This run uses the IHP SG13G2 PDK with a modified .lib file. The gates' delay, capacitance and power values were changed, so the results differ from those of the original IHP SG13G2. The other PDK files (.lef, .gds, wire RC) are unchanged.

[src/rtl/vend_session_controller_if.sv]
// Coin/keypad and dispenser signal bundle for vend_session_controller.
// Restock/sold-out signals exist only when VEND_STOCK_TRACK_EN is defined.
interface vend_session_controller_if;
    logic       coin_valid;
    logic [7:0] coin_value;
    logic       select_valid;
    logic [1:0] product_select;
    logic       buy_more;
    logic       cancel;
    logic       disp_ack;
    logic       disp_req;
    logic [1:0] disp_product;
    logic [7:0] credit;
    logic [7:0] change;
    logic       change_valid;
    logic       insufficient;
    logic       coin_reject;
    logic       disp_fault;
    logic       busy;
`ifdef VEND_STOCK_TRACK_EN
    logic       restock;
    logic [1:0] restock_product;
    logic       sold_out;
`endif

    // Environment side: coin acceptor, keypad and dispenser mechanism
    modport master (
`ifdef VEND_STOCK_TRACK_EN
        output restock, output restock_product, input sold_out,
`endif
        output coin_valid, output coin_value, output select_valid,
        output product_select, output buy_more, output cancel, output disp_ack,
        input disp_req, input disp_product, input credit, input change,
        input change_valid, input insufficient, input coin_reject,
        input disp_fault, input busy
    );

    // Controller side
    modport slave (
`ifdef VEND_STOCK_TRACK_EN
        input restock, input restock_product, output sold_out,
`endif
        input coin_valid, input coin_value, input select_valid,
        input product_select, input buy_more, input cancel, input disp_ack,
        output disp_req, output disp_product, output credit, output change,
        output change_valid, output insufficient, output coin_reject,
        output disp_fault, output busy
    );
endinterface

[src/rtl/vend_session_controller.sv]
// Vending session sequencer: coin credit, price check, dispenser req/ack, change.
// Optional per-product stock tracking is enabled by defining VEND_STOCK_TRACK_EN.
module vend_session_controller #(
    parameter int unsigned PRICE0       = 25,
    parameter int unsigned PRICE1       = 50,
    parameter int unsigned PRICE2       = 75,
    parameter int unsigned PRICE3       = 100,
    parameter int unsigned CREDIT_MAX   = 255,
    parameter int unsigned IDLE_TIMEOUT = 1000,
    parameter int unsigned ACK_TIMEOUT  = 16
) (
    input logic                      clk,
    input logic                      reset,
    vend_session_controller_if.slave bus
);
    localparam int unsigned TMR_MAX = (IDLE_TIMEOUT > ACK_TIMEOUT) ? IDLE_TIMEOUT : ACK_TIMEOUT;
    localparam int unsigned TW      = $clog2(TMR_MAX + 1);

    typedef enum logic [2:0] {
        ST_IDLE     = 3'd0,
        ST_CREDIT   = 3'd1,
        ST_CHECK    = 3'd2,
        ST_DISPENSE = 3'd3,
        ST_CHANGE   = 3'd4
    } state_t;

    state_t        state, state_n;
    logic [7:0]    credit_q, credit_n;
    logic [1:0]    prod_q, prod_n;
    logic [TW-1:0] tmr_q, tmr_n;
    logic [7:0]    change_q, change_n;
    logic          change_valid_q, change_valid_n;
    logic          insufficient_q, insufficient_n;
    logic          coin_reject_q, coin_reject_n;
    logic          disp_fault_q, disp_fault_n;
    logic          disp_req_q, disp_req_n;
    logic          busy_q, busy_n;
    logic [8:0]    sum;
    logic [7:0]    price;
    logic          coin_ok;
`ifdef VEND_STOCK_TRACK_EN
    logic [3:0][3:0] stock_q, stock_n;
    logic            sold_out_q, sold_out_n;
`endif

    function automatic logic [7:0] price_of(input logic [1:0] idx);
        case (idx)
            2'd0:    return 8'(PRICE0);
            2'd1:    return 8'(PRICE1);
            2'd2:    return 8'(PRICE2);
            default: return 8'(PRICE3);
        endcase
    endfunction

    // Next-state, credit datapath and output pulses
    always_comb begin
        state_n        = state;
        credit_n       = credit_q;
        prod_n         = prod_q;
        tmr_n          = tmr_q;
        change_n       = change_q;
        change_valid_n = 1'b0;
        insufficient_n = 1'b0;
        coin_reject_n  = 1'b0;
        disp_fault_n   = 1'b0;
        sum            = 9'(credit_q) + 9'(bus.coin_value);
        price          = price_of(prod_q);
        coin_ok        = 1'b0;
`ifdef VEND_STOCK_TRACK_EN
        stock_n        = stock_q;
        sold_out_n     = 1'b0;
`endif

        unique case (state)
            ST_IDLE: begin
                // Credit is always zero here, so any selection is short
                if (bus.select_valid) insufficient_n = 1'b1;
                if (bus.coin_valid) begin
                    credit_n = bus.coin_value;
                    tmr_n    = '0;
                    state_n  = ST_CREDIT;
                end
            end
            ST_CREDIT: begin
                tmr_n = tmr_q + TW'(1);
                if (bus.cancel) begin
                    coin_reject_n = bus.coin_valid;
                    state_n       = ST_CHANGE;
                end else begin
                    if (bus.coin_valid) begin
                        if (sum > 9'(CREDIT_MAX)) begin
                            coin_reject_n = 1'b1;
                        end else begin
                            credit_n = sum[7:0];
                            coin_ok  = 1'b1;
                            tmr_n    = '0;
                        end
                    end
                    if (bus.select_valid) begin
                        prod_n  = bus.product_select;
                        tmr_n   = '0;
                        state_n = ST_CHECK;
                    end else if (!coin_ok && tmr_q == TW'(IDLE_TIMEOUT - 1)) begin
                        state_n = ST_CHANGE;
                    end
                end
            end
            ST_CHECK: begin
                coin_reject_n = bus.coin_valid;
                tmr_n         = '0;
`ifdef VEND_STOCK_TRACK_EN
                if (stock_q[prod_q] == 4'd0) begin
                    sold_out_n = 1'b1;
                    state_n    = ST_CREDIT;
                end else
`endif
                if (credit_q >= price) begin
                    credit_n = credit_q - price;
                    state_n  = ST_DISPENSE;
                end else begin
                    insufficient_n = 1'b1;
                    state_n        = ST_CREDIT;
                end
            end
            ST_DISPENSE: begin
                coin_reject_n = bus.coin_valid;
                tmr_n         = tmr_q + TW'(1);
                if (bus.disp_ack) begin
                    tmr_n   = '0;
                    state_n = (bus.buy_more && credit_q != 8'd0) ? ST_CREDIT : ST_CHANGE;
`ifdef VEND_STOCK_TRACK_EN
                    if (stock_q[prod_q] != 4'd0) stock_n[prod_q] = stock_q[prod_q] - 4'd1;
`endif
                end else if (tmr_q == TW'(ACK_TIMEOUT - 1)) begin
                    // Nothing was vended: give the price back before refunding
                    credit_n     = credit_q + price;
                    disp_fault_n = 1'b1;
                    state_n      = ST_CHANGE;
                end
            end
            ST_CHANGE: begin
                coin_reject_n = bus.coin_valid;
                tmr_n         = '0;
                if (credit_q != 8'd0) begin
                    change_n       = credit_q;
                    change_valid_n = 1'b1;
                end
                credit_n = '0;
                state_n  = ST_IDLE;
            end
            default: state_n = ST_IDLE;
        endcase

`ifdef VEND_STOCK_TRACK_EN
        if (bus.restock) stock_n[bus.restock_product] = 4'hF;
`endif
        disp_req_n = (state_n == ST_DISPENSE);
        busy_n     = (state_n != ST_IDLE) && (state_n != ST_CREDIT);
    end

    // State and output registers
    always_ff @(posedge clk or posedge reset) begin
        if (reset) begin
            state          <= ST_IDLE;
            credit_q       <= '0;
            prod_q         <= '0;
            tmr_q          <= '0;
            change_q       <= '0;
            change_valid_q <= 1'b0;
            insufficient_q <= 1'b0;
            coin_reject_q  <= 1'b0;
            disp_fault_q   <= 1'b0;
            disp_req_q     <= 1'b0;
            busy_q         <= 1'b0;
`ifdef VEND_STOCK_TRACK_EN
            stock_q        <= '0;
            sold_out_q     <= 1'b0;
`endif
        end else begin
            state          <= state_n;
            credit_q       <= credit_n;
            prod_q         <= prod_n;
            tmr_q          <= tmr_n;
            change_q       <= change_n;
            change_valid_q <= change_valid_n;
            insufficient_q <= insufficient_n;
            coin_reject_q  <= coin_reject_n;
            disp_fault_q   <= disp_fault_n;
            disp_req_q     <= disp_req_n;
            busy_q         <= busy_n;
`ifdef VEND_STOCK_TRACK_EN
            stock_q        <= stock_n;
            sold_out_q     <= sold_out_n;
`endif
        end
    end

    assign bus.disp_req     = disp_req_q;
    assign bus.disp_product = prod_q;
    assign bus.credit       = credit_q;
    assign bus.change       = change_q;
    assign bus.change_valid = change_valid_q;
    assign bus.insufficient = insufficient_q;
    assign bus.coin_reject  = coin_reject_q;
    assign bus.disp_fault   = disp_fault_q;
    assign bus.busy         = busy_q;
`ifdef VEND_STOCK_TRACK_EN
    assign bus.sold_out     = sold_out_q;
`endif

endmodule
[src/flat_wrapper.sv]
// flat-port wrapper written by rule: the top's interface ports become plain ports
module vend_session_controller_flat 
#(
    parameter int unsigned PRICE0       = 25,
    parameter int unsigned PRICE1       = 50,
    parameter int unsigned PRICE2       = 75,
    parameter int unsigned PRICE3       = 100,
    parameter int unsigned CREDIT_MAX   = 255,
    parameter int unsigned IDLE_TIMEOUT = 1000,
    parameter int unsigned ACK_TIMEOUT  = 16
)
  (clk, reset, bus_coin_valid, bus_coin_value, bus_select_valid, bus_product_select, bus_buy_more, bus_cancel, bus_disp_ack, bus_disp_req, bus_disp_product, bus_credit, bus_change, bus_change_valid, bus_insufficient, bus_coin_reject, bus_disp_fault, bus_busy);
  vend_session_controller_if bus_i ();
  input logic clk;
  input logic reset;
  input wire logic [$bits(bus_i.coin_valid)-1:0] bus_coin_valid;
  input wire logic [$bits(bus_i.coin_value)-1:0] bus_coin_value;
  input wire logic [$bits(bus_i.select_valid)-1:0] bus_select_valid;
  input wire logic [$bits(bus_i.product_select)-1:0] bus_product_select;
  input wire logic [$bits(bus_i.buy_more)-1:0] bus_buy_more;
  input wire logic [$bits(bus_i.cancel)-1:0] bus_cancel;
  input wire logic [$bits(bus_i.disp_ack)-1:0] bus_disp_ack;
  output wire logic [$bits(bus_i.disp_req)-1:0] bus_disp_req;
  output wire logic [$bits(bus_i.disp_product)-1:0] bus_disp_product;
  output wire logic [$bits(bus_i.credit)-1:0] bus_credit;
  output wire logic [$bits(bus_i.change)-1:0] bus_change;
  output wire logic [$bits(bus_i.change_valid)-1:0] bus_change_valid;
  output wire logic [$bits(bus_i.insufficient)-1:0] bus_insufficient;
  output wire logic [$bits(bus_i.coin_reject)-1:0] bus_coin_reject;
  output wire logic [$bits(bus_i.disp_fault)-1:0] bus_disp_fault;
  output wire logic [$bits(bus_i.busy)-1:0] bus_busy;
  assign bus_i.coin_valid = bus_coin_valid;
  assign bus_i.coin_value = bus_coin_value;
  assign bus_i.select_valid = bus_select_valid;
  assign bus_i.product_select = bus_product_select;
  assign bus_i.buy_more = bus_buy_more;
  assign bus_i.cancel = bus_cancel;
  assign bus_i.disp_ack = bus_disp_ack;
  assign bus_disp_req = bus_i.disp_req;
  assign bus_disp_product = bus_i.disp_product;
  assign bus_credit = bus_i.credit;
  assign bus_change = bus_i.change;
  assign bus_change_valid = bus_i.change_valid;
  assign bus_insufficient = bus_i.insufficient;
  assign bus_coin_reject = bus_i.coin_reject;
  assign bus_disp_fault = bus_i.disp_fault;
  assign bus_busy = bus_i.busy;
  vend_session_controller #(.PRICE0(PRICE0), .PRICE1(PRICE1), .PRICE2(PRICE2), .PRICE3(PRICE3), .CREDIT_MAX(CREDIT_MAX), .IDLE_TIMEOUT(IDLE_TIMEOUT), .ACK_TIMEOUT(ACK_TIMEOUT)) u_core (.clk(clk), .reset(reset), .bus(bus_i));
endmodule
[config.mk]
export PLATFORM = ihp-sg13g2
export DESIGN_NAME = vend_session_controller_flat
export DESIGN_NICKNAME = d
export VERILOG_FILES = /design/src/rtl/vend_session_controller_if.sv /design/src/rtl/vend_session_controller.sv /design/src/flat_wrapper.sv
export SDC_FILE = /design/constraint.sdc
export NUM_CORES = 1
export LEC_CHECK = 0
export CORE_ASPECT_RATIO = 2
export CORE_UTILIZATION = 34
export CTS_CLUSTER_SIZE = 7
export DETAILED_ROUTE_END_ITERATION = 12
export DONT_BUFFER_PORTS = 1
export LIB_FILES = /design/modified/sg13g2_stdcell_typ_1p20V_25C.lib
export PLACE_DENSITY = 0.55
export SYNTH_ARGS = -nofsm -noshare
export SYNTH_HDL_FRONTEND = slang
export SYNTH_SLANG_ARGS = --single-unit
[constraint.sdc]
create_clock -name clk -period 1.43 [get_ports clk]
set_input_delay 0.143 -clock clk [delete_from_list [all_inputs] [get_ports clk]]
set_output_delay 0.143 -clock clk [all_outputs]
set_load 0.01 [all_outputs]
[ihp-sg13g2_excerpts/config.mk]
# Some lines of ihp-sg13g2/config.mk
# A value set with ?= is a default, which the design's own settings replace.
export DONT_USE_CELLS += \
sg13g2_lgcp_1 \
sg13g2_sighold \
sg13g2_slgcp_1 \
sg13g2_dfrbp_2
export CORE_MARGIN ?= 17.5
export PLACE_DENSITY ?= 0.65
export MIN_ROUTING_LAYER    ?= Metal2
export MAX_ROUTING_LAYER    ?= Metal5
[ihp-sg13g2_excerpts/tech.lef]
# Some lines of ihp-sg13g2/lef/sg13g2_tech.lef
LAYER Metal2
  TYPE ROUTING ;
  DIRECTION VERTICAL ;
  PITCH 0.48 ;
  WIDTH 0.20 ;
END Metal2
LAYER Metal3
  TYPE ROUTING ;
  DIRECTION HORIZONTAL ;
  PITCH 0.42 ;
  WIDTH 0.20 ;
END Metal3
LAYER Metal4
  TYPE ROUTING ;
  DIRECTION VERTICAL ;
  PITCH 0.48 ;
  WIDTH 0.20 ;
END Metal4
LAYER Metal5
  TYPE ROUTING ;
  DIRECTION HORIZONTAL ;
  PITCH 0.42 ;
  WIDTH 0.20 ;
END Metal5
# Some lines of ihp-sg13g2/lef/sg13g2_stdcell.lef
SITE CoreSite
  CLASS CORE ;
  SIZE 0.48 BY 3.78 ;
END CoreSite
[ihp-sg13g2_excerpts/setRC.tcl]
# Some lines of ihp-sg13g2/setRC.tcl
# kohm/um and pF/um, for estimates until the routed wires are extracted.
set_layer_rc -layer Metal2 -resistance 2.53519E-03 -capacitance 1.69121E-04
set_layer_rc -layer Metal3 -resistance 1.54329E-03 -capacitance 1.82832E-04
set_layer_rc -layer Metal4 -resistance 6.31424E-04 -capacitance 1.66454E-04
set_layer_rc -layer Metal5 -resistance 6.84051E-04 -capacitance 8.57431E-05
set_wire_rc -signal -resistance 2.07259E-03 -capacitance 1.73072E-04
set_wire_rc -clock -resistance 2.48603E-03 -capacitance 1.44812E-04
[ihp-sg13g2_excerpts/modified/cells.lib]
/* modified .lib (not the original values) */
/* Excerpt of the modified library that the flow read. Cells: for some kinds of gate, the type with
   the most total area after synthesis. It also covers part of the worst setup path after layout.
   Some of that path's arcs have their delay table, with only the index points near the path's slews
   and loads. Where several tables fit an arc's edges, the slowest sets its delay; tables that set
   no delay on this path are left out. The other tables are samples, cut to their first index
   points. Other cells, attributes and tables are omitted. */
/* /design/modified/sg13g2_stdcell_typ_1p20V_25C.lib (modified) */
library (sg13g2_stdcell_typ_1p20V_25C) {
  delay_model : table_lookup;
  capacitive_load_unit (1,pf);
  leakage_power_unit : "1pW";
  time_unit : "1ns";
  voltage_unit : "1V";
  nom_voltage : 1.2;
  power_lut_template (POWER_7x7ds1) {
    variable_1 : input_transition_time;
    variable_2 : total_output_net_capacitance;
  }
  lu_table_template (TIMING_DELAY_7x7ds1) {
    variable_1 : input_net_transition;
    variable_2 : total_output_net_capacitance;
  }
  power_lut_template (passive_POWER_7x1ds1) {
    variable_1 : input_transition_time;
  }
  cell (sg13g2_a21oi_1) {
    area : 9.072;
    cell_leakage_power : 80.1339;
    pin (Y) {
      direction : "output";
      function : "!((A1*A2)+B1)";
    }
    pin (A1) {
      direction : "input";
      capacitance : 0.00343587;
      rise_capacitance : 0.00340395;
      fall_capacitance : 0.00346779;
    }
    pin (A2) {
      direction : "input";
      capacitance : 0.00347642;
      rise_capacitance : 0.00352923;
      fall_capacitance : 0.0034236;
    }
    pin (B1) {
      direction : "input";
      capacitance : 0.00328125;
      rise_capacitance : 0.00336163;
      fall_capacitance : 0.00320088;
    }
  }
  cell (sg13g2_a221oi_1) {
    area : 14.5152;
    pin (Y) {
      direction : "output";
      function : "!((A1*A2)+(B1*B2)+C1)";
      timing () {
        related_pin : "B2";
        timing_sense : negative_unate;
        timing_type : combinational;
        when : "(A1 * !A2 * B1 * !C1)";
        cell_fall (TIMING_DELAY_7x7ds1) {
          index_1 ("0.0186, 0.0966, 0.174");
          index_2 ("0.001, 0.0234");
          values ( \
            "0.0334241, 0.0968532", \
            "0.0536046, 0.12202", \
            "0.0672848, 0.143866" \
          );
        }
      }
    }
    pin (A1) {
      direction : "input";
      capacitance : 0.00338187;
      rise_capacitance : 0.00335302;
      fall_capacitance : 0.00341071;
    }
    pin (A2) {
      direction : "input";
      capacitance : 0.00342282;
      rise_capacitance : 0.00347787;
      fall_capacitance : 0.00336778;
    }
    pin (B1) {
      direction : "input";
      capacitance : 0.00333396;
      rise_capacitance : 0.00332448;
      fall_capacitance : 0.00334345;
    }
    pin (B2) {
      direction : "input";
      capacitance : 0.00344347;
      rise_capacitance : 0.00351718;
      fall_capacitance : 0.00336977;
    }
    pin (C1) {
      direction : "input";
      capacitance : 0.00325573;
      rise_capacitance : 0.00334404;
      fall_capacitance : 0.00316741;
    }
  }
  cell (sg13g2_and2_1) {
    area : 9.072;
    cell_leakage_power : 93.5748;
    pin (X) {
      direction : "output";
      function : "(A*B)";
      timing () {
        related_pin : "A";
        timing_sense : positive_unate;
        timing_type : combinational;
        cell_rise (TIMING_DELAY_7x7ds1) {
          index_1 ("0.0186, 0.0966, 0.174");
          index_2 ("0.001, 0.0234, 0.039");
          values ( \
            "0.0570158, 0.116171, 0.153755", \
            "0.084699, 0.144691, 0.18221", \
            "0.102865, 0.163568, 0.201281" \
          );
        }
      }
    }
    pin (A) {
      direction : "input";
      capacitance : 0.00340703;
      rise_capacitance : 0.00340946;
      fall_capacitance : 0.00340459;
    }
    pin (B) {
      direction : "input";
      capacitance : 0.0033984;
      rise_capacitance : 0.00346993;
      fall_capacitance : 0.00332687;
    }
  }
  cell (sg13g2_buf_2) {
    area : 9.072;
    pin (X) {
      direction : "output";
      function : "A";
      timing () {
        related_pin : "A";
        timing_sense : positive_unate;
        timing_type : combinational;
        cell_rise (TIMING_DELAY_7x7ds1) {
          index_1 ("0.0186, 0.0966");
          index_2 ("0.001, 0.0468, 0.078");
          values ( \
            "0.0605538, 0.136298, 0.183564", \
            "0.100989, 0.177901, 0.225115" \
          );
        }
      }
    }
    pin (A) {
      direction : "input";
      capacitance : 0.00356219;
      rise_capacitance : 0.00362168;
      fall_capacitance : 0.00350271;
    }
  }
  cell (sg13g2_buf_8) {
    area : 23.5872;
    cell_leakage_power : 561.079;
    pin (X) {
      direction : "output";
      function : "A";
    }
    pin (A) {
      direction : "input";
      capacitance : 0.0116495;
      rise_capacitance : 0.011844;
      fall_capacitance : 0.0114549;
    }
  }
  cell (sg13g2_dfrbpq_1) {
    area : 48.9888;
    cell_leakage_power : 459.464;
    pin (Q) {
      direction : "output";
      function : "IQ";
      timing () {
        related_pin : "CLK";
        timing_sense : non_unate;
        timing_type : rising_edge;
        cell_rise (TIMING_DELAY_7x7ds1) {
          index_1 ("0.0186, 0.0966");
          index_2 ("0.0234, 0.039");
          values ( \
            "0.130718, 0.156274", \
            "0.153224, 0.178849" \
          );
        }
      }
    }
    pin (CLK) {
      direction : "input";
      capacitance : 0.00371137;
      rise_capacitance : 0.00397893;
      fall_capacitance : 0.00339922;
      internal_power () {
        rise_power (passive_POWER_7x1ds1) {
          index_1 ("0.0186, 0.0966");
          values ( \
            "0.00894791, 0.00863501" \
          );
        }
      }
    }
    pin (D) {
      direction : "input";
      capacitance : 0.00190229;
      rise_capacitance : 0.00188877;
      fall_capacitance : 0.00191582;
    }
    pin (RESET_B) {
      direction : "input";
      capacitance : 0.00681612;
      rise_capacitance : 0.00682943;
      fall_capacitance : 0.00680503;
    }
    ff (IQ,IQN) {
      clear : "RESET_B'";
      clocked_on : "CLK";
      next_state : "D";
    }
  }
  cell (sg13g2_inv_1) {
    area : 5.4432;
    cell_leakage_power : 62.3732;
    pin (Y) {
      direction : "output";
      function : "!(A)";
      timing () {
        related_pin : "A";
        timing_sense : negative_unate;
        timing_type : combinational;
        cell_rise (TIMING_DELAY_7x7ds1) {
          index_1 ("0.0186, 0.0966");
          index_2 ("0.001, 0.0234, 0.039");
          values ( \
            "0.0146009, 0.0602768, 0.0909773", \
            "0.0282817, 0.0904391, 0.122363" \
          );
        }
      }
    }
    pin (A) {
      direction : "input";
      capacitance : 0.00424383;
      rise_capacitance : 0.00432042;
      fall_capacitance : 0.00416725;
    }
  }
  cell (sg13g2_mux2_1) {
    area : 18.144;
    cell_leakage_power : 177.364;
    pin (X) {
      direction : "output";
      function : "(!S*A0)+(S*A1)";
      timing () {
        related_pin : "A0";
        timing_sense : positive_unate;
        timing_type : combinational;
        cell_rise (TIMING_DELAY_7x7ds1) {
          index_1 ("0.0186, 0.0966, 0.174");
          index_2 ("0.001, 0.0234");
          values ( \
            "0.0637652, 0.120764", \
            "0.0924288, 0.149696", \
            "0.111934, 0.169922" \
          );
        }
      }
    }
    pin (A0) {
      direction : "input";
      capacitance : 0.00283616;
      rise_capacitance : 0.00287947;
      fall_capacitance : 0.00279284;
    }
    pin (A1) {
      direction : "input";
      capacitance : 0.0029423;
      rise_capacitance : 0.00298544;
      fall_capacitance : 0.00289917;
    }
    pin (S) {
      direction : "input";
      capacitance : 0.00515132;
      rise_capacitance : 0.00519852;
      fall_capacitance : 0.00510411;
    }
  }
  cell (sg13g2_nand2_1) {
    area : 7.2576;
    cell_leakage_power : 65.8089;
    pin (Y) {
      direction : "output";
      function : "!(A*B)";
      timing () {
        related_pin : "A";
        timing_sense : negative_unate;
        timing_type : combinational;
        cell_rise (TIMING_DELAY_7x7ds1) {
          index_1 ("0.0186, 0.0966");
          index_2 ("0.001, 0.0234");
          values ( \
            "0.0206734, 0.0790429", \
            "0.0397721, 0.117857" \
          );
        }
      }
    }
    pin (A) {
      direction : "input";
      capacitance : 0.00427118;
      rise_capacitance : 0.00433291;
      fall_capacitance : 0.00420945;
    }
    pin (B) {
      direction : "input";
      capacitance : 0.00440762;
      rise_capacitance : 0.00458212;
      fall_capacitance : 0.0042331;
    }
  }
  cell (sg13g2_nor2_1) {
    area : 7.2576;
    cell_leakage_power : 61.3634;
    pin (Y) {
      direction : "output";
      function : "!(A+B)";
      timing () {
        related_pin : "A";
        timing_sense : negative_unate;
        timing_type : combinational;
        cell_rise (TIMING_DELAY_7x7ds1) {
          index_1 ("0.0186, 0.0966");
          index_2 ("0.001, 0.0234");
          values ( \
            "0.0377531, 0.155625", \
            "0.0590495, 0.183636" \
          );
        }
      }
      internal_power () {
        related_pin : "B";
        rise_power (POWER_7x7ds1) {
          index_1 ("0.0186, 0.0966, 0.174");
          index_2 ("0.001, 0.0234");
          values ( \
            "0.00171762, 0.00203889", \
            "0.00165348, 0.00184412", \
            "0.00177197, 0.00182711" \
          );
        }
      }
    }
    pin (A) {
      direction : "input";
      capacitance : 0.00364882;
      rise_capacitance : 0.00361462;
      fall_capacitance : 0.00368302;
    }
    pin (B) {
      direction : "input";
      capacitance : 0.00350287;
      rise_capacitance : 0.00359132;
      fall_capacitance : 0.00341441;
    }
  }
  cell (sg13g2_o21ai_1) {
    area : 9.072;
    cell_leakage_power : 126.64;
    pin (Y) {
      direction : "output";
      function : "!((A1+A2)*B1)";
      timing () {
        related_pin : "A1";
        timing_sense : negative_unate;
        timing_type : combinational;
        cell_fall (TIMING_DELAY_7x7ds1) {
          index_1 ("0.174, 0.3294");
          index_2 ("0.001, 0.0234, 0.039");
          values ( \
            "0.0674145, 0.154724, 0.20554", \
            "0.0836025, 0.190912, 0.247463" \
          );
        }
      }
      internal_power () {
        related_pin : "B1";
        rise_power (POWER_7x7ds1) {
          index_1 ("0.0186, 0.0966");
          index_2 ("0.001, 0.0234");
          values ( \
            "0.00139817, 0.00182217", \
            "0.00127155, 0.00162731" \
          );
        }
      }
    }
    pin (A1) {
      direction : "input";
      capacitance : 0.00461902;
      rise_capacitance : 0.00474593;
      fall_capacitance : 0.00449212;
    }
    pin (A2) {
      direction : "input";
      capacitance : 0.00457662;
      rise_capacitance : 0.00483273;
      fall_capacitance : 0.00432051;
    }
    pin (B1) {
      direction : "input";
      capacitance : 0.00439719;
      rise_capacitance : 0.00452048;
      fall_capacitance : 0.00427391;
    }
  }
  cell (sg13g2_or2_1) {
    area : 9.072;
    pin (X) {
      direction : "output";
      function : "(A+B)";
      timing () {
        related_pin : "B";
        timing_sense : positive_unate;
        timing_type : combinational;
        cell_fall (TIMING_DELAY_7x7ds1) {
          index_1 ("0.0186, 0.0966, 0.174, 0.3294");
          index_2 ("0.001, 0.0234");
          values ( \
            "0.0679529, 0.119128", \
            "0.0932018, 0.145061", \
            "0.11111, 0.164165", \
            "0.137232, 0.192673" \
          );
        }
      }
    }
    pin (A) {
      direction : "input";
      capacitance : 0.0025675;
      rise_capacitance : 0.00255767;
      fall_capacitance : 0.00257732;
    }
    pin (B) {
      direction : "input";
      capacitance : 0.002389;
      rise_capacitance : 0.00244292;
      fall_capacitance : 0.00233508;
    }
  }
  cell (sg13g2_or4_1) {
    area : 14.5152;
    cell_leakage_power : 106.734;
    pin (X) {
      direction : "output";
      function : "(A+B+C+D)";
    }
    pin (A) {
      direction : "input";
      capacitance : 0.00269136;
      rise_capacitance : 0.00270506;
      fall_capacitance : 0.00267767;
    }
    pin (B) {
      direction : "input";
      capacitance : 0.00259704;
      rise_capacitance : 0.00263354;
      fall_capacitance : 0.00256054;
    }
    pin (C) {
      direction : "input";
      capacitance : 0.00256297;
      rise_capacitance : 0.00261598;
      fall_capacitance : 0.00250996;
    }
    pin (D) {
      direction : "input";
      capacitance : 0.00247758;
      rise_capacitance : 0.00258603;
      fall_capacitance : 0.00236913;
    }
  }
  cell (sg13g2_xnor2_1) {
    area : 14.5152;
    cell_leakage_power : 153.866;
    pin (Y) {
      direction : "output";
      function : "!(A^B)";
      timing () {
        related_pin : "A";
        timing_sense : non_unate;
        timing_type : combinational;
        cell_rise (TIMING_DELAY_7x7ds1) {
          index_1 ("0.0186, 0.0966, 0.174");
          index_2 ("0.001, 0.0234, 0.039");
          values ( \
            "0.0522203, 0.178958, 0.265293", \
            "0.0786603, 0.20984, 0.296524", \
            "0.0950853, 0.236512, 0.323945" \
          );
        }
      }
    }
    pin (A) {
      direction : "input";
      capacitance : 0.00573423;
      rise_capacitance : 0.00576808;
      fall_capacitance : 0.00570037;
    }
    pin (B) {
      direction : "input";
      capacitance : 0.00519008;
      rise_capacitance : 0.0052118;
      fall_capacitance : 0.00516835;
    }
  }
}
(results with the modified .lib)
=== The excerpt's cells in the synthesized netlist ===
{| class="wikitable"
|+ Instances and area
! cell type !! count !! area of all instances (sq um)
|-
| dfrbpq_1 || 37 || 1812.6
|-
| o21ai_1 || 46 || 417.3
|-
| nor2_1 || 52 || 377.4
|-
| a21oi_1 || 39 || 353.8
|-
| nand2_1 || 39 || 283.0
|-
| xnor2_1 || 18 || 261.3
|-
| a221oi_1 || 12 || 174.2
|-
| buf_8 || 6 || 141.5
|-
| mux2_1 || 6 || 108.9
|-
| inv_1 || 17 || 92.5
|-
| and2_1 || 8 || 72.6
|-
| or4_1 || 3 || 43.5
|-
| buf_2 || 4 || 36.3
|-
| or2_1 || 4 || 36.3
|-
| other types (23) || 116 || 1297.0
|-
| all cells || 407 || 5508.2
|}

=== Slew, load and delay along the final worst setup path ===
Loads are pin plus wire capacitance. Wire resistance can move a delay away from a plain table lookup.

* Path type: register to register
* Clock arrival at the launching flip-flop: 0.2139 ns

{| class="wikitable"
|+ Arc by arc
! cell type !! timing arc !! edge in and out !! wire delay to the input (ns) !! input transition (ns) !! fanout !! load capacitance (pF) !! cell delay (ns) !! arrival at the output (ns)
|-
| dfrbpq_1 || CLK -> Q || rise -> rise || 0.0000 || 0.0323 || 5 || 0.0246 || 0.1365 || 0.3504
|-
| buf_2 || A -> X || rise -> rise || 0.0003 || 0.0626 || 8 || 0.0633 || 0.1837 || 0.5345
|-
| buf_1 || A -> X || rise -> rise || 0.0024 || 0.1462 || 5 || 0.0269 || 0.1866 || 0.7235
|-
| a221oi_1 || B2 -> Y || rise -> fall || 0.0003 || 0.1256 || 3 || 0.0199 || 0.1187 || 0.8425
|-
| or2_1 || B -> X || fall -> fall || 0.0004 || 0.1180 || 2 || 0.0100 || 0.1192 || 0.9620
|-
| o21ai_1 || A2 -> Y || fall -> rise || 0.0001 || 0.0386 || 3 || 0.0182 || 0.1410 || 1.1032
|-
| buf_1 || A -> X || rise -> rise || 0.0001 || 0.1595 || 6 || 0.0401 || 0.2296 || 1.3330
|-
| o21ai_1 || A1 -> Y || rise -> fall || 0.0013 || 0.1825 || 1 || 0.0064 || 0.0898 || 1.4240
|-
| o21ai_1 || B1 -> Y || fall -> rise || 0.0001 || 0.0545 || 1 || 0.0021 || 0.0311 || 1.4551
|}

* Arrival time: 1.4551 ns
* Required time: 1.5717 ns
* Slack: 0.1166 ns

(results with the modified .lib)
==> impl_metrics.tcl <==
set metrics [dict create \
    status "finished clean" \
    antenna_found_initial 0 \
    synth_cell_types 37 \
    cp-start-kind "flop" \
    ir_drop_mv 5.558 \
    cp-end-kind "flop" \
    io_buffer_count 0 \
    critical_path_class "flop to flop" \
    io_pins 41 \
    synth_nets 424 \
    crit_path_cell_trace "buf_2, buf_1, a221oi_1, or2_1, o21ai_1, buf_1, o21ai_1, o21ai_1" \
    worst_slew_pin_slew_ns 0.3314 \
    initial_utilization_pct 34.73 \
    vias 3209 \
    netlist.area_leader.share_pct 32.91 \
    place.gp.congestion 0.5107 \
    fmax_ghz 0.7614 \
    place_ws_ns 0.1029 \
    dieArea_sq_um 26880 \
    synth.area.top_cells "dfrbpq_1 33%, o21ai_1 7.6%, nor2_1 6.9%, a21oi_1 6.4%, nand2_1 5.1%" \
    finalClockSkew_ns 0.004547 \
    maxCapViolCount 0 \
    clk_path_buf_depth 2 \
    ys_seq_elements 37 \
    clk_latency_ns 0.22 \
    finalCritPeriodShare_pct 91.85 \
    nets 469 \
    drv_fanout 0 \
    slew_headroom_pct 86.78 \
    p_leak_nw 748.1 \
    drt_first_iter_violations 263 \
    grt_overflow 0 \
    wl_per_cell_microns 31.87 \
    dp_hpwl_microns 11800 \
    power.density_nw_per_um2 1151 \
    num_rows 47 \
    ant_nets 0 \
    grt_max_degree 10 \
    slowest_delay_ns 0.23 \
    yosys_warnings 1 \
    drive_gt1_share_pct 6.843 \
    synth_top_area_cell "dfrbpq_1" \
    place_area_sq_um 5550 \
    whs_endpoint "u_core.state[0]" \
    vias_per_cell 7.084 \
    n_tap_cell 0 \
    path_clk_slew_ns 0.03 \
    layout_setup_ws_ns 0.1166 \
    drc_errors 0 \
    slowest_stage "buf_1" \
    die_w_microns 125.0 \
    fin_setup_tns_ns 0 \
    r2r-end "u_core.bus.credit[4]" \
    core_sq_um 15860 \
    r2r_start "u_core.bus.disp_product[1]" \
    rsz0062_at_grt "no" \
    wl_microns 14440 \
    rr_worst_depth 8 \
    stdcell_count 453 \
    postLayoutCellArea_sq_um 5855 \
    final_cell_mix "52 x nor2_1, 48 x buf_1, 46 x o21ai_1" \
    cts_root_buffer "buf_8" \
    crit_arrival_ns 1.46 \
    worst_path_most_repeated_cell "o21ai_1" \
    reg2reg_slack_ns 0.12 \
    crit_path_max_fanout 8 \
    cts.sink_count 37 \
    crit_buf_inv 3 \
    final_common_cell "nor2_1" \
    cts_max_level 3 \
    grt_pass1_vias 2870 \
    cts_tree "built" \
    areaGrowthSynthToFinish_pct 6.291 \
    first_pass_iters 5 \
    synth-seq-area-share_pct 32.91 \
    dp_cells 436 \
    finalHoldViolations 0 \
    syn_area_sq_um 5509 \
    finalSetupViolCount 0 \
    gr-usage-all-layers_pct 7.671 \
    antenna_cells 0 \
    cts_buffers 9 \
    syn_inst 407 \
    worstHoldPathType "input port to flop" \
    die_h_microns 215.0 \
    crit_required_ns 1.57 \
    slew_violations 0 \
    hold_depth 2 \
    ys.flop_type "dfrbpq_1" \
    synth_area_per_cell_sq_um 13.53 \
    finalCriticalPeriod_ns 1.313 \
    cp_top_family "buffers and inverters" \
    grt_pass1_wl_microns 21540 \
    hold_start "bus_coin_valid" \
]
## synth_stat cells (all sizes together) (9+ instances only)
master and n:
nand2 42, a21oi 39, inv 19, buf 27, nand2b 12, dfrbpq 37
o21ai 46, nand3 9, a221oi 12, nor2 54, xor2 11, xnor2 18
nor3 15
## how the worst max path moves through the flow
stage	startpoint	to	slack, ns	depth (start not counted)
CTS	u_core.bus.disp_product[1]	u_core.bus.credit[1]	0.1	8
detailed placement	u_core.bus.disp_product[1]	u_core.bus.credit[1]	0.10	8
finish	u_core.bus.disp_product[1]	u_core.bus.credit[4]	0.12	8
global placement	u_core.bus.credit[1]	u_core.bus.credit[1]	0.13	9
global route	u_core.bus.credit[1]	u_core.bus.credit[4]	0.006	9
floorplan	u_core.bus.credit[1]	u_core.bus.credit[1]	0.28	10
## what timing repair did
action | in CTS | in global routing
resized for setup | 0 | 2
setup endpoints to repair | 0 | 12
hold endpoints to repair | 2 | 2
setup buffers | 0 | 1
hold buffers | 2 | 2
## state kept, by name (all words and copies together) (netlist names)
signal	cells
u_core.bus.busy	1
u_core.bus.change	8
u_core.bus.change_valid	1
u_core.bus.coin_reject	1
u_core.bus.credit	8
u_core.bus.disp_fault	1
u_core.bus.disp_product	2
u_core.bus.disp_req	1
u_core.bus.insufficient	1
u_core.state	3
u_core.tmr_q	10
## cells by family after synthesis
group / count (synthesis) / synth area share [%]
compound gates: 113 / 20.58
simple gates: 176 / 28.00
buf+inv: 46 / 8.894
mux: 6 / 1.976
xor+xnor: 29 / 7.642
flops: 37 / 32.91
## where the power goes
part,switching (W),internal (W)
sequential,0.000372,0.00156
combinational,0.00236,0.00136
clock,0.000376,0.000711
## layout make-up
class / count / area (sq um)
Sequential cell: 37 / 1813
Inverter: 19 / 107.1
Timing Repair Buffer: 61 / 500.8
Clock inverter: 3 / 16.33
Fill cell: 1082 / 10010
Multi-Input combinational cell: 324 / 3206
Clock buffer: 9 / 212.3
## routing by layer
metal,wire (microns),vias up,track usage [%]
Metal1,-,1537,-
Metal2,8480,1488,23.20
Metal3,4636,182,8.185
Metal4,1285,2,1.631
Metal5,36,-,0
## per-stage QoR
stage / util (%) / hold WS [ns] / total power [W]
detailed placement: 34.99 / 0.2041 / 0.005592
global route: 36.91 / 0.009654 / 0.007201
floorplan: - / 0.1851 / 0.004878
finish: 36.91 / 0.02410 / 0.006740
CTS: 36.64 / 0.0006706 / 0.006715
global placement: 34.99 / 0.2044 / 0.005562
Note: power is estimated with default switching activity, not from simulation.
